**src/rtl/ysyx_22051013_scoreboard.sv**
```systemverilog
// Register scoreboard / issue controller between decode and execute.
// Optional macro YSYX_22051013_SB_WB_BYPASS_EN lets a same-cycle writeback release RAW and CSR stalls.
module ysyx_22051013_scoreboard #(
  parameter  int CNTW   = 2,
  parameter  int MAXINF = 8,
  localparam int IFW    = $clog2(MAXINF) + 1
) (
  input  logic           clk,
  input  logic           rst,
  input  logic           id_valid,
  input  logic           id_rs1_ena,
  input  logic [4:0]     id_rs1_addr,
  input  logic           id_rs2_ena,
  input  logic [4:0]     id_rs2_addr,
  input  logic           id_rd_ena,
  input  logic [4:0]     id_rd_addr,
  input  logic           id_csr,
  input  logic           ex_ready,
  input  logic           wb_valid,
  input  logic           wb_rd_ena,
  input  logic [4:0]     wb_rd_addr,
  input  logic           flush,
  output logic           issue,
  output logic           stall,
  output logic [IFW-1:0] inflight,
  output logic           sb_err
);

  // Handshake: an instruction moves decode->execute (issue) in a cycle where id_valid
  // and ex_ready are both high and stall is low; while stall is high decode holds it.
  localparam logic [CNTW-1:0] CNT_MAX = '1;
  localparam logic [CNTW-1:0] CNT_ONE = CNTW'(1);
  localparam logic [IFW-1:0]  INF_MAX = IFW'(MAXINF);
  localparam logic [IFW-1:0]  INF_ONE = IFW'(1);

  logic [CNTW-1:0] cnt_q [32];
  logic [CNTW-1:0] cnt_d [32];
  logic [IFW-1:0]  inflight_q, inflight_d;
  logic            sb_err_q, sb_err_d;

  logic rs1_haz, rs2_haz, waw_haz, full_haz, ser_haz, any_haz;
  logic wb_eff;

  always_comb begin
    rs1_haz  = id_rs1_ena && (id_rs1_addr != 5'd0) && (cnt_q[id_rs1_addr] != '0);
    rs2_haz  = id_rs2_ena && (id_rs2_addr != 5'd0) && (cnt_q[id_rs2_addr] != '0);
    ser_haz  = id_csr && (inflight_q != '0);
`ifdef YSYX_22051013_SB_WB_BYPASS_EN
    // The last outstanding write retiring now reaches the register file by write-through.
    if ((cnt_q[id_rs1_addr] == CNT_ONE) && wb_valid && wb_rd_ena && (wb_rd_addr == id_rs1_addr))
      rs1_haz = 1'b0;
    if ((cnt_q[id_rs2_addr] == CNT_ONE) && wb_valid && wb_rd_ena && (wb_rd_addr == id_rs2_addr))
      rs2_haz = 1'b0;
    if ((inflight_q == INF_ONE) && wb_valid)
      ser_haz = 1'b0;
`endif
    waw_haz  = id_rd_ena && (cnt_q[id_rd_addr] == CNT_MAX);
    full_haz = (inflight_q == INF_MAX);
    any_haz  = rs1_haz | rs2_haz | waw_haz | full_haz | ser_haz;
    stall    = id_valid & (~rst | any_haz | flush);
    issue    = rst & id_valid & ~stall & ex_ready;
  end

  // A flush kills everything in flight, so a writeback in the same cycle is dropped.
  assign wb_eff = wb_valid & ~flush;

  always_comb begin
    logic inc, dec, ret;
    sb_err_d   = sb_err_q;
    inflight_d = inflight_q;
    for (int r = 0; r < 32; r++) begin
      cnt_d[r] = cnt_q[r];
      inc = issue && id_rd_ena && (id_rd_addr == 5'(r)) && (r != 0);
      dec = wb_eff && wb_rd_ena && (wb_rd_addr == 5'(r)) && (r != 0);
      if (dec && (cnt_q[r] == '0)) begin
        sb_err_d = 1'b1;
        dec      = 1'b0;
      end
      if (inc && !dec)
        cnt_d[r] = cnt_q[r] + CNT_ONE;
      else if (dec && !inc)
        cnt_d[r] = cnt_q[r] - CNT_ONE;
    end
    ret = wb_eff;
    if (ret && (inflight_q == '0)) begin
      sb_err_d = 1'b1;
      ret      = 1'b0;
    end
    inflight_d = inflight_q + IFW'(issue) - IFW'(ret);
    if (flush) begin
      for (int r = 0; r < 32; r++) cnt_d[r] = '0;
      inflight_d = '0;
    end
  end

  always_ff @(posedge clk or negedge rst) begin
    if (!rst) begin
      for (int r = 0; r < 32; r++) cnt_q[r] <= '0;
      inflight_q <= '0;
      sb_err_q   <= 1'b0;
    end else begin
      for (int r = 0; r < 32; r++) cnt_q[r] <= cnt_d[r];
      inflight_q <= inflight_d;
      sb_err_q   <= sb_err_d;
    end
  end

  assign inflight = inflight_q;
  assign sb_err   = sb_err_q;

endmodule
```
**config.mk**
```make
export PLATFORM = asap7
export DESIGN_NAME = ysyx_22051013_scoreboard
export DESIGN_NICKNAME = d
export VERILOG_FILES = /design/src/rtl/ysyx_22051013_scoreboard.sv
export SDC_FILE = /design/constraint.sdc
export NUM_CORES = 1
export LEC_CHECK = 0
export ABC_AREA = 1
export BUFFER_PORTS_ARGS = -buffer_cell BUFx2_ASAP7_75t_R
export CORE_ASPECT_RATIO = 0.9
export CORE_UTILIZATION = 46
export CORNER = TC
export CTS_CLUSTER_SIZE = 10
export DETAILED_ROUTE_END_ITERATION = 10
export GPL_TIMING_DRIVEN = 0
export MAX_ROUTING_LAYER = M5
export PLACE_DENSITY = 0.66
export SLEW_MARGIN = 0
export SYNTH_ARGS = -nofsm -noshare
export SYNTH_HDL_FRONTEND = slang
export SYNTH_SLANG_ARGS = --single-unit
```
**constraint.sdc**
```tcl
# times in ps, capacitances in fF
create_clock -name clk -period 500 [get_ports clk]
set_input_delay 75 -clock clk [delete_from_list [all_inputs] [get_ports clk]]
set_output_delay 75 -clock clk [all_outputs]
set_load 1 [all_outputs]
```
==> results of run 1 <==
-- placed cells by master (no fill, tap or decap), types with 3 or more instances in the layout --
cell	instances
AND2x2_ASAP7_75t_R	63
AND3x1_ASAP7_75t_R	32
OR3x1_ASAP7_75t_R	27
INVx2_ASAP7_75t_R	4
BUFx4_ASAP7_75t_R	9
NOR2x2_ASAP7_75t_R	5
NOR2x1_ASAP7_75t_R	105
NAND2x1_ASAP7_75t_R	190
OR4x1_ASAP7_75t_R	7
DFFASRHQNx1_ASAP7_75t_R	67
OAI21x1_ASAP7_75t_R	132
XNOR2x2_ASAP7_75t_R	18
OA21x2_ASAP7_75t_R	15
AO21x1_ASAP7_75t_R	9
BUFx2_ASAP7_75t_R	49
AOI221x1_ASAP7_75t_R	7
BUFx3_ASAP7_75t_R	11
NAND2x2_ASAP7_75t_R	8
NAND3x1_ASAP7_75t_R	35
AOI21x1_ASAP7_75t_R	72
TIEHIx1_ASAP7_75t_R	67
XOR2x2_ASAP7_75t_R	17
NOR3x1_ASAP7_75t_R	25
BUFx6f_ASAP7_75t_R	9
AND4x1_ASAP7_75t_R	18
BUFx8_ASAP7_75t_R	5
OR2x2_ASAP7_75t_R	10
AND5x1_ASAP7_75t_R	8
OR5x1_ASAP7_75t_R	3
OA211x2_ASAP7_75t_R	20
INVx1_ASAP7_75t_R	153
-- registers in the layout (all words and copies together), names as in the netlist --
name and flops:
cnt_q 62, sb_err 1, inflight 4
-- cell families (layout without fill, tap and decap cells) --
| logic type | after synthesis | after routing | synth area share, % |
|---|---|---|---|
| and+or+nand+nor | 538 | 538 | 42.3 |
| adders and majority gates | 1 | 1 | 0.162 |
| xor gates and xnor gates | 35 | 35 | 4.45 |
| DFF | 67 | 67 | 20.1 |
| buffers and inverters | 199 | 250 | 8.89 |
| other | 1 | 67 | 0.0347 |
| AOI/OAI and AO/OA | 258 | 258 | 24.1 |
-- path summary, 6_finish.rpt --
kind / from / end / slack, ps / cells after the start
setup / recovery: cnt_q[43] / cnt_q[31] / 13 / 16
hold / removal: rst / cnt_q[8] / 21 / 1
setup reg to reg: cnt_q[43] / cnt_q[31] / 13 / 16
hold reg to reg: cnt_q[44] / cnt_q[44] / 65 / 1
max in group asynchronous: rst / cnt_q[7] / 393 / 2
min in group clk: flush / cnt_q[32] / 57 / 4
-- layer usage --
metal	vias to the layer above	global-route usage (%)	routed length (um)
M1	3753	-	-
M2	5626	30.0	1380
M3	645	22.6	1560
M4	55	3.21	373
M5	0	1.56	44
M6	0	-	0
M7	-	-	0
-- cell usage after synthesis (9+ instances only) --
| library cell | count | area (um^2) |
|---|---|---|
| OA21x2_ASAP7_75t_R | 15 | 1.53 |
| AND3x1_ASAP7_75t_R | 32 | 2.80 |
| OA211x2_ASAP7_75t_R | 20 | 2.33 |
| AO21x1_ASAP7_75t_R | 9 | 0.787 |
| OR2x2_ASAP7_75t_R | 10 | 0.875 |
| NAND2x1_ASAP7_75t_R | 190 | 16.6 |
| INVx1_ASAP7_75t_R | 154 | 6.74 |
| AOI21x1_ASAP7_75t_R | 72 | 8.40 |
| AND4x1_ASAP7_75t_R | 18 | 1.84 |
| NAND3x1_ASAP7_75t_R | 35 | 5.61 |
| DFFASRHQNx1_ASAP7_75t_R | 67 | 25.4 |
| AND2x2_ASAP7_75t_R | 63 | 5.51 |
| NOR2x1_ASAP7_75t_R | 105 | 9.19 |
| XOR2x2_ASAP7_75t_R | 17 | 2.73 |
| NOR3x1_ASAP7_75t_R | 25 | 4.01 |
| OAI21x1_ASAP7_75t_R | 132 | 15.4 |
| XNOR2x2_ASAP7_75t_R | 18 | 2.89 |
| BUFx2_ASAP7_75t_R | 20 | 1.46 |
| BUFx6f_ASAP7_75t_R | 9 | 1.31 |
| OR3x1_ASAP7_75t_R | 27 | 2.36 |
-- through the flow --
step	setup TNS, ps	hold WS (ps)
2_1_floorplan	0	53.8
3_3_place_gp	-6445	66.1
3_5_place_dp	-2387	67.0
4_1_cts	0	21.6
5_1_grt	0	18.6
6_report	0	21.0
-- cell type report --
class / instances / share of cell area [%]
multi-input cells: 832 / 65.0
flip-flops and latches: 67 / 18.5
inverters: 160 / 5.22
plain buffers: 39 / 2.95
well taps: 114 / 2.42
repair buffers: 36 / 2.32
tie cells: 67 / 2.13
clock buffers: 15 / 1.45
-- what timing repair did --
item / in CTS / in global routing
pin swaps: 2 / 0
hold buffers: 0 / 0
setup buffers: 5 / 0
resized for setup: 0 / 1
endpoints found under the setup margin: 23 / 2
-- report_power, final --
group	total, W	leakage (nW)	internal (W)	switching (W)
registers	0.000140	10.3	0.000121	0.0000191
clock network	0.000133	2.58	0.0000738	0.0000588
logic	0.000211	90.4	0.0000788	0.000132
==> impl_summary.md, run 1 <==
Floorplanning
The y dimension of the die is 17.7 um. The floorplan has 57 rows. The die area is 344 um^2. The die is 19.5 um wide. The top-level I/O count is 38. For this configuration, the core starts out at a cell density of 47.1%.

The area inside the core boundary is 268 um^2.

Logic synthesis
In this run the cell area of the synthesized design comes to 126 um^2. In the synthesized netlist, the number of instances is 1099. The count of synthesis-stage warnings from yosys is 1.

The number of register bits inferred by synthesis is 67. The primary flip-flop cell chosen by synthesis mapping is DFFASRHQNx1_ASAP7_75t_R. Sequential cells were found to cover 20.1% of the synthesized design area.

The number of library cell types mapped by synthesis is 38. The post-synthesis async set-or-reset flop share is 100%. After synthesis, the mean cell area works out to 0.115 um^2.

Worst setup path
Along the worst path, the maximum fanout reaches 10. The critical path capture point type is a register. The worst endpoint data arrival time is 534 ps. The critical path goes through INVx1, NAND2x1, AOI21x1, OAI21x1, NAND2x1, OAI21x1, NAND2x1, NAND3x1, NAND3x2, NOR3x2, NAND2x2, BUFx6f, BUFx2, OA211x2, NOR2x1, NAND2x1. STA classifies the critical path startpoint as a register.

The worst setup path is of the register to register kind. The required time of the critical path is 547 ps. The delay of the slowest critical-path stage is 73 ps. The slowest cell on the critical path is DFFASRHQNx1_ASAP7_75t_R. The dominant cell type by count on the critical path is NAND2x1_ASAP7_75t_R.

The buffers plus inverters on the worst setup path is 3. The cell family contributing the most delay on the critical path is simple AND/OR/NAND/NOR gates.

Drt
In the routed design, unresolved DRC markers number 0. The number of search-and-repair iterations in the first detailed-routing pass is 3. For this block, the via count after detailed routing is 10100. After the first detailed-routing iteration, the DRC count stood at 271. The post-detailed-route count of antenna-violating nets is 0. The average routed wire per standard cell is 2.52 um.

In the routed layout, each cell is associated on average with a via count of 7.58. The total wire length after detailed routing is 3360 um.

Clocking
The H-tree was split into 3 levels. Clock tree synthesis inserted a total of 9 buffers. TritonCTS built the clock tree. The clock transition time at the flip-flop clock pins of the worst setup and hold paths is 25 ps. The maximum buffer depth of the clock tree is 2. For this design, the sink count on the clock tree is 67.

The root buffer cell is BUFx4_ASAP7_75t_R. For the worst-skew pair, the clock arrives at the later sink with an insertion delay of 67 ps.

Power
The analysis attributes to cell leakage a power of 103 nW. The largest voltage drop on the vdd net is 1.24 mV. Dividing total power by cell area gives a power density of 3520 nW/um^2.

The overall power is 0.000484 W.

GRT
Global routing used 15.4% of the available tracks across all layers. The pin count of the biggest net entering global routing is 27. The wire length of the first global-routing pass is 5030 um. The residual overflow from global routing is 0. The number of global-route vias before repair is 8834.

Flow run
Across the run, the number of max-cap violations was 0.

Layout
Relative to the synthesized area, the layout overhead comes to 9.05%. The number of fill cells is 1505. The final design area excluding fillers is 138 um^2. The number of non-filler instances in the completed layout is 1330. The net count of the finished layout is 1244.

0 antenna diodes ended up in the layout. The sequential standard cell area is 25.4 um^2. At the end of the flow the core is filled with cells to 51.4%. The fraction of final layout cells with drive strength greater than 1 is 21.0%. The combined area of the multi-input logic cells is 89.4 um^2.

STA
The worst-case clock skew is 5.61 ps. The relative slew slack is 61.3%. Static timing analysis puts the maximum clock frequency at 2050 MHz. For the pin with the worst max-slew slack, the measured transition is 124 ps.

Dividing the final minimum period by the clock period gives 97.5%. The hold violation count in the final report is 0. Setup slack closes at 12.5 ps. The final-report max-slew violation count is 0. Setup repair after global routing left no endpoint under its margin.

The clock period minus final worst setup slack is 487 ps. The final-report setup violation count is 0.

Hold path
The type of the tightest min-delay check is input pin to asynchronous set/reset pin.

Place
The count of placed standard cells including taps is 1310. At the end of routability-driven placement, the weighted congestion stood at 0.705. Detailed placement ended at an HPWL of 2680 um. The worst setup timing slack at the placement stage is -56.1 ps. The count of buffers from port buffering is 29. The total placed instance area is 135 um^2.

Run status
The run finished with clean final reports.
Note: power is estimated with default switching activity, not from simulation.
==> run 2: changes to the inputs <==
- CORE_UTILIZATION: 46 -> 60
- PLACE_DENSITY: 0.66 -> 0.82
- RECOVER_POWER: default -> 50
==> run 2 against run 1 <==
Final cell count shrank 0.45%. Combinational power about the same. First-iteration DRC count shrank 28%. Largest power group unchanged. Worst hold slack improved by 22 ps. Clock power down 4%. Routed wire length fell by 4.3%. Global-route usage increased by 3.1 points. Maximum frequency about the same. Highest routed layer unchanged. Critical path type unchanged.
==> impl_summary.md, run 2 (synthesis results as in run 1) <==
Run status
The run finished with clean final reports.

Clocking
Clock tree synthesis found a total of 67 sinks. The clock transition time at the flip-flop clock pins of the worst setup and hold paths is 23 ps. TritonCTS built the clock tree. The root buffer cell is BUFx4_ASAP7_75t_R. Clock latency on the worst-skew pair, taken at its later pin, is 67 ps. In this run the deepest clock path goes through 2 buffers. The count of hold-fix buffers inserted at cts is 0. The number of H-tree branching levels is 3. Buffers inserted during clock tree synthesis total 9.

STA
The final-report setup violation count is 0. The hold violation count in the final report is 0. The setup TNS after final layout is 0 ps. After layout, the minimum clock period comes to 488 ps. The final critical-path share of the clock period is 97.6%.

At the pin with the least slew margin, the transition time is 226 ps. The maximum clock frequency is 2050 MHz. Setup repair after global routing left no endpoint under its margin.

The final-report max-slew violation count is 0. The worst-case clock skew is 4.78 ps. The relative slew slack is 29.4%. Once routing completed, OpenROAD measured the worst setup slack at 12.1 ps.

Drt
The vias per cell is 7.68. After detailed routing, the number of remaining DRC violations is 0. The via count is 10200.

The total wire length after detailed routing is 3210 um. The detailed router finished its first iteration with 196 violations. The number of search-and-repair iterations in the first detailed-routing pass is 4.

Dividing the detail-routed wire length by the instance count gives 2.43 um. The post-detailed-route count of antenna-violating nets is 0.

Layout
The top cell types in the final layout, fill and taps aside, are NAND2x1_ASAP7_75t_R (189), INVx1_ASAP7_75t_R (153), OAI21x1_ASAP7_75t_R (132). The finished layout holds 1324 standard cells, fillers aside. The total inserted antenna cells is 0. The synthesis-to-layout area growth is 8.82%. The most common cell after layout, fill and taps aside is NAND2x1_ASAP7_75t_R.

The final design utilization is 66.8%. The fraction of final layout cells with drive strength greater than 1 is 21.6%. The register with the most flip-flops in the layout has 62 of them.

The register with the most flip-flops in the final layout is cnt_q. The post-layout net count is 1251.

Worst setup path
The required time of the critical path is 549 ps. The slowest stage of the critical path is the DFFASRHQNx1_ASAP7_75t_R cell. STA classifies the critical path startpoint as a register. The buffers plus inverters on the worst setup path is 2. For this run, the slowest stage of the critical path takes 79 ps. Walking the worst path, the cells encountered are NAND2x1, OA21x2, OAI21x1, NAND2x1, AOI21x1, NAND2x1, AOI21x1, NAND3x2, NOR3x2, NAND2x2, BUFx6f, BUFx2, OA211x2, NOR2x1, NAND2x1. The cell that appears most often on the critical path is NAND2x1_ASAP7_75t_R. In this run the worst path has a maximum fanout of 10.

The critical path capture point type is a register. Data on the critical path arrives at its endpoint at 537 ps. The setup path with the least slack is of type register to register. The family with the most delay on the worst path is simple AND/OR/NAND/NOR gates.

GRT
The wire length of the first global-routing pass is 4820 um. Entering global routing, the biggest net connects 69 pins. Global routing used 18.5% of the available tracks. The number of global-route vias before repair came to 8937. Summed over all layers, the global routing overflow is 0.

Place
The count of buffers from port buffering is 29. The congestion estimate from routability-driven global placement came to 0.759. The number of placed instances, taps included, is 1294. The worst setup timing slack at the placement stage is -115 ps.

Detailed placement finished with a half-perimeter wire length of 2500 um.

Flow run
The number of max-cap violations is 0.

Floorplanning
The initial standard-cell utilization of the core is 61.3%. The y dimension of the die is 15.8 um. The die is 17.3 um wide.

For this design the top-level I/O count stands at 38. The initialized floorplan defines 50 standard-cell rows. The die covers 272 um^2. The region available for standard cell placement spans 206 um^2.

Hold path
The type of the tightest min-delay check is input pin to asynchronous set/reset pin.

Power
The worst-case IR drop observed on VDD is 1.62 mV. The overall power is 0.000481 W. The ratio of total power to cell area is 3500 nW/um^2. The analysis attributes to cell leakage a power of 103 nW.
-- run 2: changes by cell type in the layout (fill, tap and decap cells not counted), sizes merged --
cell  delta
BUF      +8
-- run 2: report_power, final --
group	switching (W)	total (W)	leakage, nW	internal (W)
Combinational	0.000133	0.000212	90.8	0.0000797
Sequential	0.0000191	0.000140	10.3	0.000121
Clock	0.0000600	0.000128	2.37	0.0000680
-- run 2: layout make-up --
class	count	area, um^2
multi-input combinational	832	89.5
clock buffer	16	1.90
tie	67	2.93
inverter	160	7.17
sequential	67	25.4
timing repair buffer	43	3.35
fill	1133	68.4
tap	100	2.92
buffer	39	4.05
-- run 2: final timing paths --
path,endpoint,from,cells past startpoint,slack [ps]
min reg2reg,cnt_q[28],cnt_q[28],1,67
max,cnt_q[5],cnt_q[10],15,12
max reg2reg,cnt_q[5],cnt_q[10],15,12
max in group asynchronous,inflight[3],rst,1,405
min in group clk,cnt_q[34],flush,4,52
min,cnt_q[52],rst,1,43
-- run 2: what timing repair did --
action / 4_1_cts / 5_1_grt
setup buffers: 1 / 13
hold endpoints to repair: 0 / 0
pin swaps: 1 / 1
setup endpoints to repair: 58 / 42
resized for setup: 1 / 2
-- run 2: layer usage --
layer,track usage [%],routed length [um],vias up
M1,-,-,3768
M2,33.3,1090,5527
M3,28.7,1540,809
M4,5.06,521,68
M5,2.11,56,0
M6,-,0,0
M7,-,0,-
-- run 2: stage by stage --
step / hold slack [ps] / instance area, um^2
global route: 45.4 / 137
floorplan: 53.8 / 129
global placement: 66.0 / 134
finish: 42.8 / 137
CTS: 47.1 / 136
detailed placement: 66.9 / 134
-- run 2: worst reg2reg max path, delay by kind of cell, from the launching register on --
family | cells | stage delay [ps]
buffers and inverters | 2 | 78
AOI/OAI and AO/OA | 5 | 120
and+or+nand+nor | 8 | 194
DFF | 1 | 79
==> run 3: changes to the inputs <==
--- a/config.mk
+++ b/config.mk
@@ -10,3 +10,3 @@
 export CORE_ASPECT_RATIO = 0.9
-export CORE_UTILIZATION = 60
+export CORE_UTILIZATION = 64
 export CORNER = TC
@@ -16,3 +16,3 @@
 export MAX_ROUTING_LAYER = M5
-export PLACE_DENSITY = 0.82
+export PLACE_DENSITY = 0.86
 export RECOVER_POWER = 50
==> constraint.sdc (replaced) <==
# times in ps, capacitances in fF
create_clock -name clk -period 500 [get_ports clk]
set_input_delay 50 -clock clk [delete_from_list [all_inputs] [get_ports clk]]
set_output_delay 50 -clock clk [all_outputs]
set_load 1 [all_outputs]
==> run 3 against run 2 <==
Power is 2.0% lower. Critical endpoint is now cnt_q[27]. Combinational power hardly changed. Routed wire length hardly changed. Clock power is 7% lower.
==> impl_summary.md, run 3 (synthesis results as in run 1) <==
Drt
The pre-antenna-repair detailed-routing pass consisted of 4 iterations. The routed length on M4 is 522 um. The amount of wire on M3 after detailed routing is 1560 um. The via count is 10300.

The detailed router finished its first iteration with 168 violations. The top routing layer in use is M5. The count of unresolved DRC violations after routing is 0. Dividing the detail-routed wire length by the instance count gives 2.43 um. Once detail routing completed, the nets flagged for antenna violations numbered 0.

The vias per cell is 7.83. Wires add up to 3210 um. The detailed router put a total of 1060 um of wire on M2.

STA
The final-report max-slew violation count is 0. The final-report setup violation count is 0. After layout, the worst path uses 97.1% of the clock period.

The clock period minus final worst setup slack is 486 ps. Timing would allow up to 2060 MHz. The relative slew slack is 55.3%. Setup repair after global routing left no endpoint under its margin. The worst-case clock skew is 4.63 ps.

The slew of the pin with the lowest slew margin is 143 ps. The setup TNS after final layout is 0 ps. The hold violation count in the final report is 0. Hold is met by 4.84 ps.

GRT
The pin count of the biggest net entering global routing is 69. The number of global-route vias before repair is 8858. The residual overflow from global routing is 0. Global routing used 19.6% of the available tracks.

The first global-routing pass estimated 4770 um of wire.

Floorplanning
During I/O placement, the number of pins put on the boundary was 38. The number of placement rows is 49. The initial utilization of the core area, before any placement, comes to 64.7%. After floorplanning, the core was sized to cover 195 um^2. The die is 16.8 um wide. The die area is 257 um^2. The y dimension of the die is 15.3 um.

Layout
The register containing the most flip-flops in the final layout is cnt_q. The number of flip-flops under the largest register name is 62. Of the cells placed in the final design, the portion with a size suffix greater than 1 is 21.4%.

The final design area excluding fillers is 137 um^2. The total inserted antenna cells is 0. The library cells used most frequently in the layout, excluding fill and tap cells, are NAND2x1_ASAP7_75t_R (190), INVx1_ASAP7_75t_R (152), OAI21x1_ASAP7_75t_R (132). From synthesis to final layout, the design area changed by 8.46%.

The net count of the finished layout is 1250. Leaving out fill and tap cells, the most frequent cell in the layout is NAND2x1_ASAP7_75t_R. The number of non-filler instances in the completed layout is 1320.

Worst setup path
The worst setup path is launched from a register. The required time of the critical path is 549 ps. The cell depth of the worst flop-to-flop path is 15. The worst endpoint data arrival time is 534 ps. The critical path capture point type is a register. The highest net fanout along the worst path is 10.

The path type of the worst setup path is register to register.

Clocking
Clock-pin slew was measured on the worst setup and hold paths at 25 ps. CTS saw 67 sinks. The H-tree was split into 3 levels. The latest clock arrival within the worst-skew pair is 67 ps. The maximum buffer depth of the clock tree is 2. Clock tree synthesis inserted a total of 9 buffers. The clock tree from TritonCTS is done. The cell sitting at the root of the clock tree is a BUFx4_ASAP7_75t_R.

Run status
The run finished with clean final reports.

Place
Once detailed placement completed, the half-perimeter wirelength came to 2500 um. Once placement completed, the tool counted placed cells totaling 1292. The count of buffers from port buffering is 29. The congestion estimate from routability-driven global placement came to 0.776. The total placed instance area is 134 um^2.

Power
The largest voltage drop on the vdd net is 1.62 mV. For this design the ratio of total power to cell area is 3440 nW/um^2. In this run the static leakage power is 103 nW. The overall power is 0.000471 W.

Flow run
Max-cap violations in this run came to 0.

Hold path
The worst hold path belongs to the class input pin to asynchronous set/reset pin.
## run 3: cell types whose count changed in the layout (fill, tap and decap cells not counted)
cell	before	now
NAND2x2_ASAP7_75t_R	9	8
BUFx10_ASAP7_75t_R	2	1
INVx3_ASAP7_75t_R	1	2
INVx2_ASAP7_75t_R	4	5
INVx4_ASAP7_75t_R	2	4
BUFx3_ASAP7_75t_R	21	14
INVx1_ASAP7_75t_R	153	152
BUFx2_ASAP7_75t_R	51	54
NAND2x1_ASAP7_75t_R	189	190
## run 3: cell type report
cell class                 count  area (um^2)
multi-input combinational    832         89.4
fill                        1034         58.3
sequential                    67         25.4
inverter                     160         7.19
buffer                        39         4.05
timing repair buffer          42         3.18
tie                           67         2.93
tap                           98         2.86
clock buffer                  12         1.47
clock inverter                 3        0.248
## run 3: worst max-delay path: stages (launching register included)
cell	delay (ps)
DFFASRHQNx1_ASAP7_75t_R	79
NAND2x1_ASAP7_75t_R	41
OA21x2_ASAP7_75t_R	34
OAI21x1_ASAP7_75t_R	12
NAND2x1_ASAP7_75t_R	20
AOI21x1_ASAP7_75t_R	15
NAND2x1_ASAP7_75t_R	14
AOI21x1_ASAP7_75t_R	18
NAND3x2_ASAP7_75t_R	26
NOR3x2_ASAP7_75t_R	37
NAND2x2_ASAP7_75t_R	25
BUFx6f_ASAP7_75t_R	30
BUFx2_ASAP7_75t_R	42
OA211x2_ASAP7_75t_R	37
NOR2x1_ASAP7_75t_R	11
NAND2x1_ASAP7_75t_R	15
## run 3: final timing paths
kind	start	to	slack, ps
worst max register to register	cnt_q[10]	cnt_q[27]	14
worst min-delay path	rst	cnt_q[35]	5
worst max-delay path	cnt_q[10]	cnt_q[27]	14
min in group clk	flush	cnt_q[34]	27
max in group asynchronous	rst	cnt_q[59]	395
worst min register to register	cnt_q[50]	cnt_q[50]	65
## run 3: per-stage QoR
step	setup WS, ps	util [%]
after floorplan	64.7	-
after global placement	-62.1	68.7
after detailed placement	-64.8	68.7
after CTS	9.27	69.7
after global routing	2.99	70.1
final	14.3	70.1
## run 3: metal layers
| metal | track usage [%] | up-vias |
|---|---|---|
| M2 | 36.0 | 5552 |
| M1 | - | 3765 |
| M7 | - | - |
| M5 | 2.97 | 0 |
| M4 | 3.92 | 84 |
| M6 | - | 0 |
| M3 | 30.2 | 935 |
## run 3: power breakdown
group | internal [W] | leakage, nW | switching (W) | total (W)
combinational | 0.0000781 | 90.4 | 0.000133 | 0.000211
sequential | 0.000121 | 10.3 | 0.0000195 | 0.000141
clock | 0.0000566 | 2.14 | 0.0000623 | 0.000119
## run 3: repair_timing
action,in CTS,in global routing
gates cloned,0,0
setup buffers,2,6
endpoints found under the hold margin,0,10
pin swaps,1,1
setup endpoints to repair,2,19
hold buffers,0,3
resized for setup,0,2
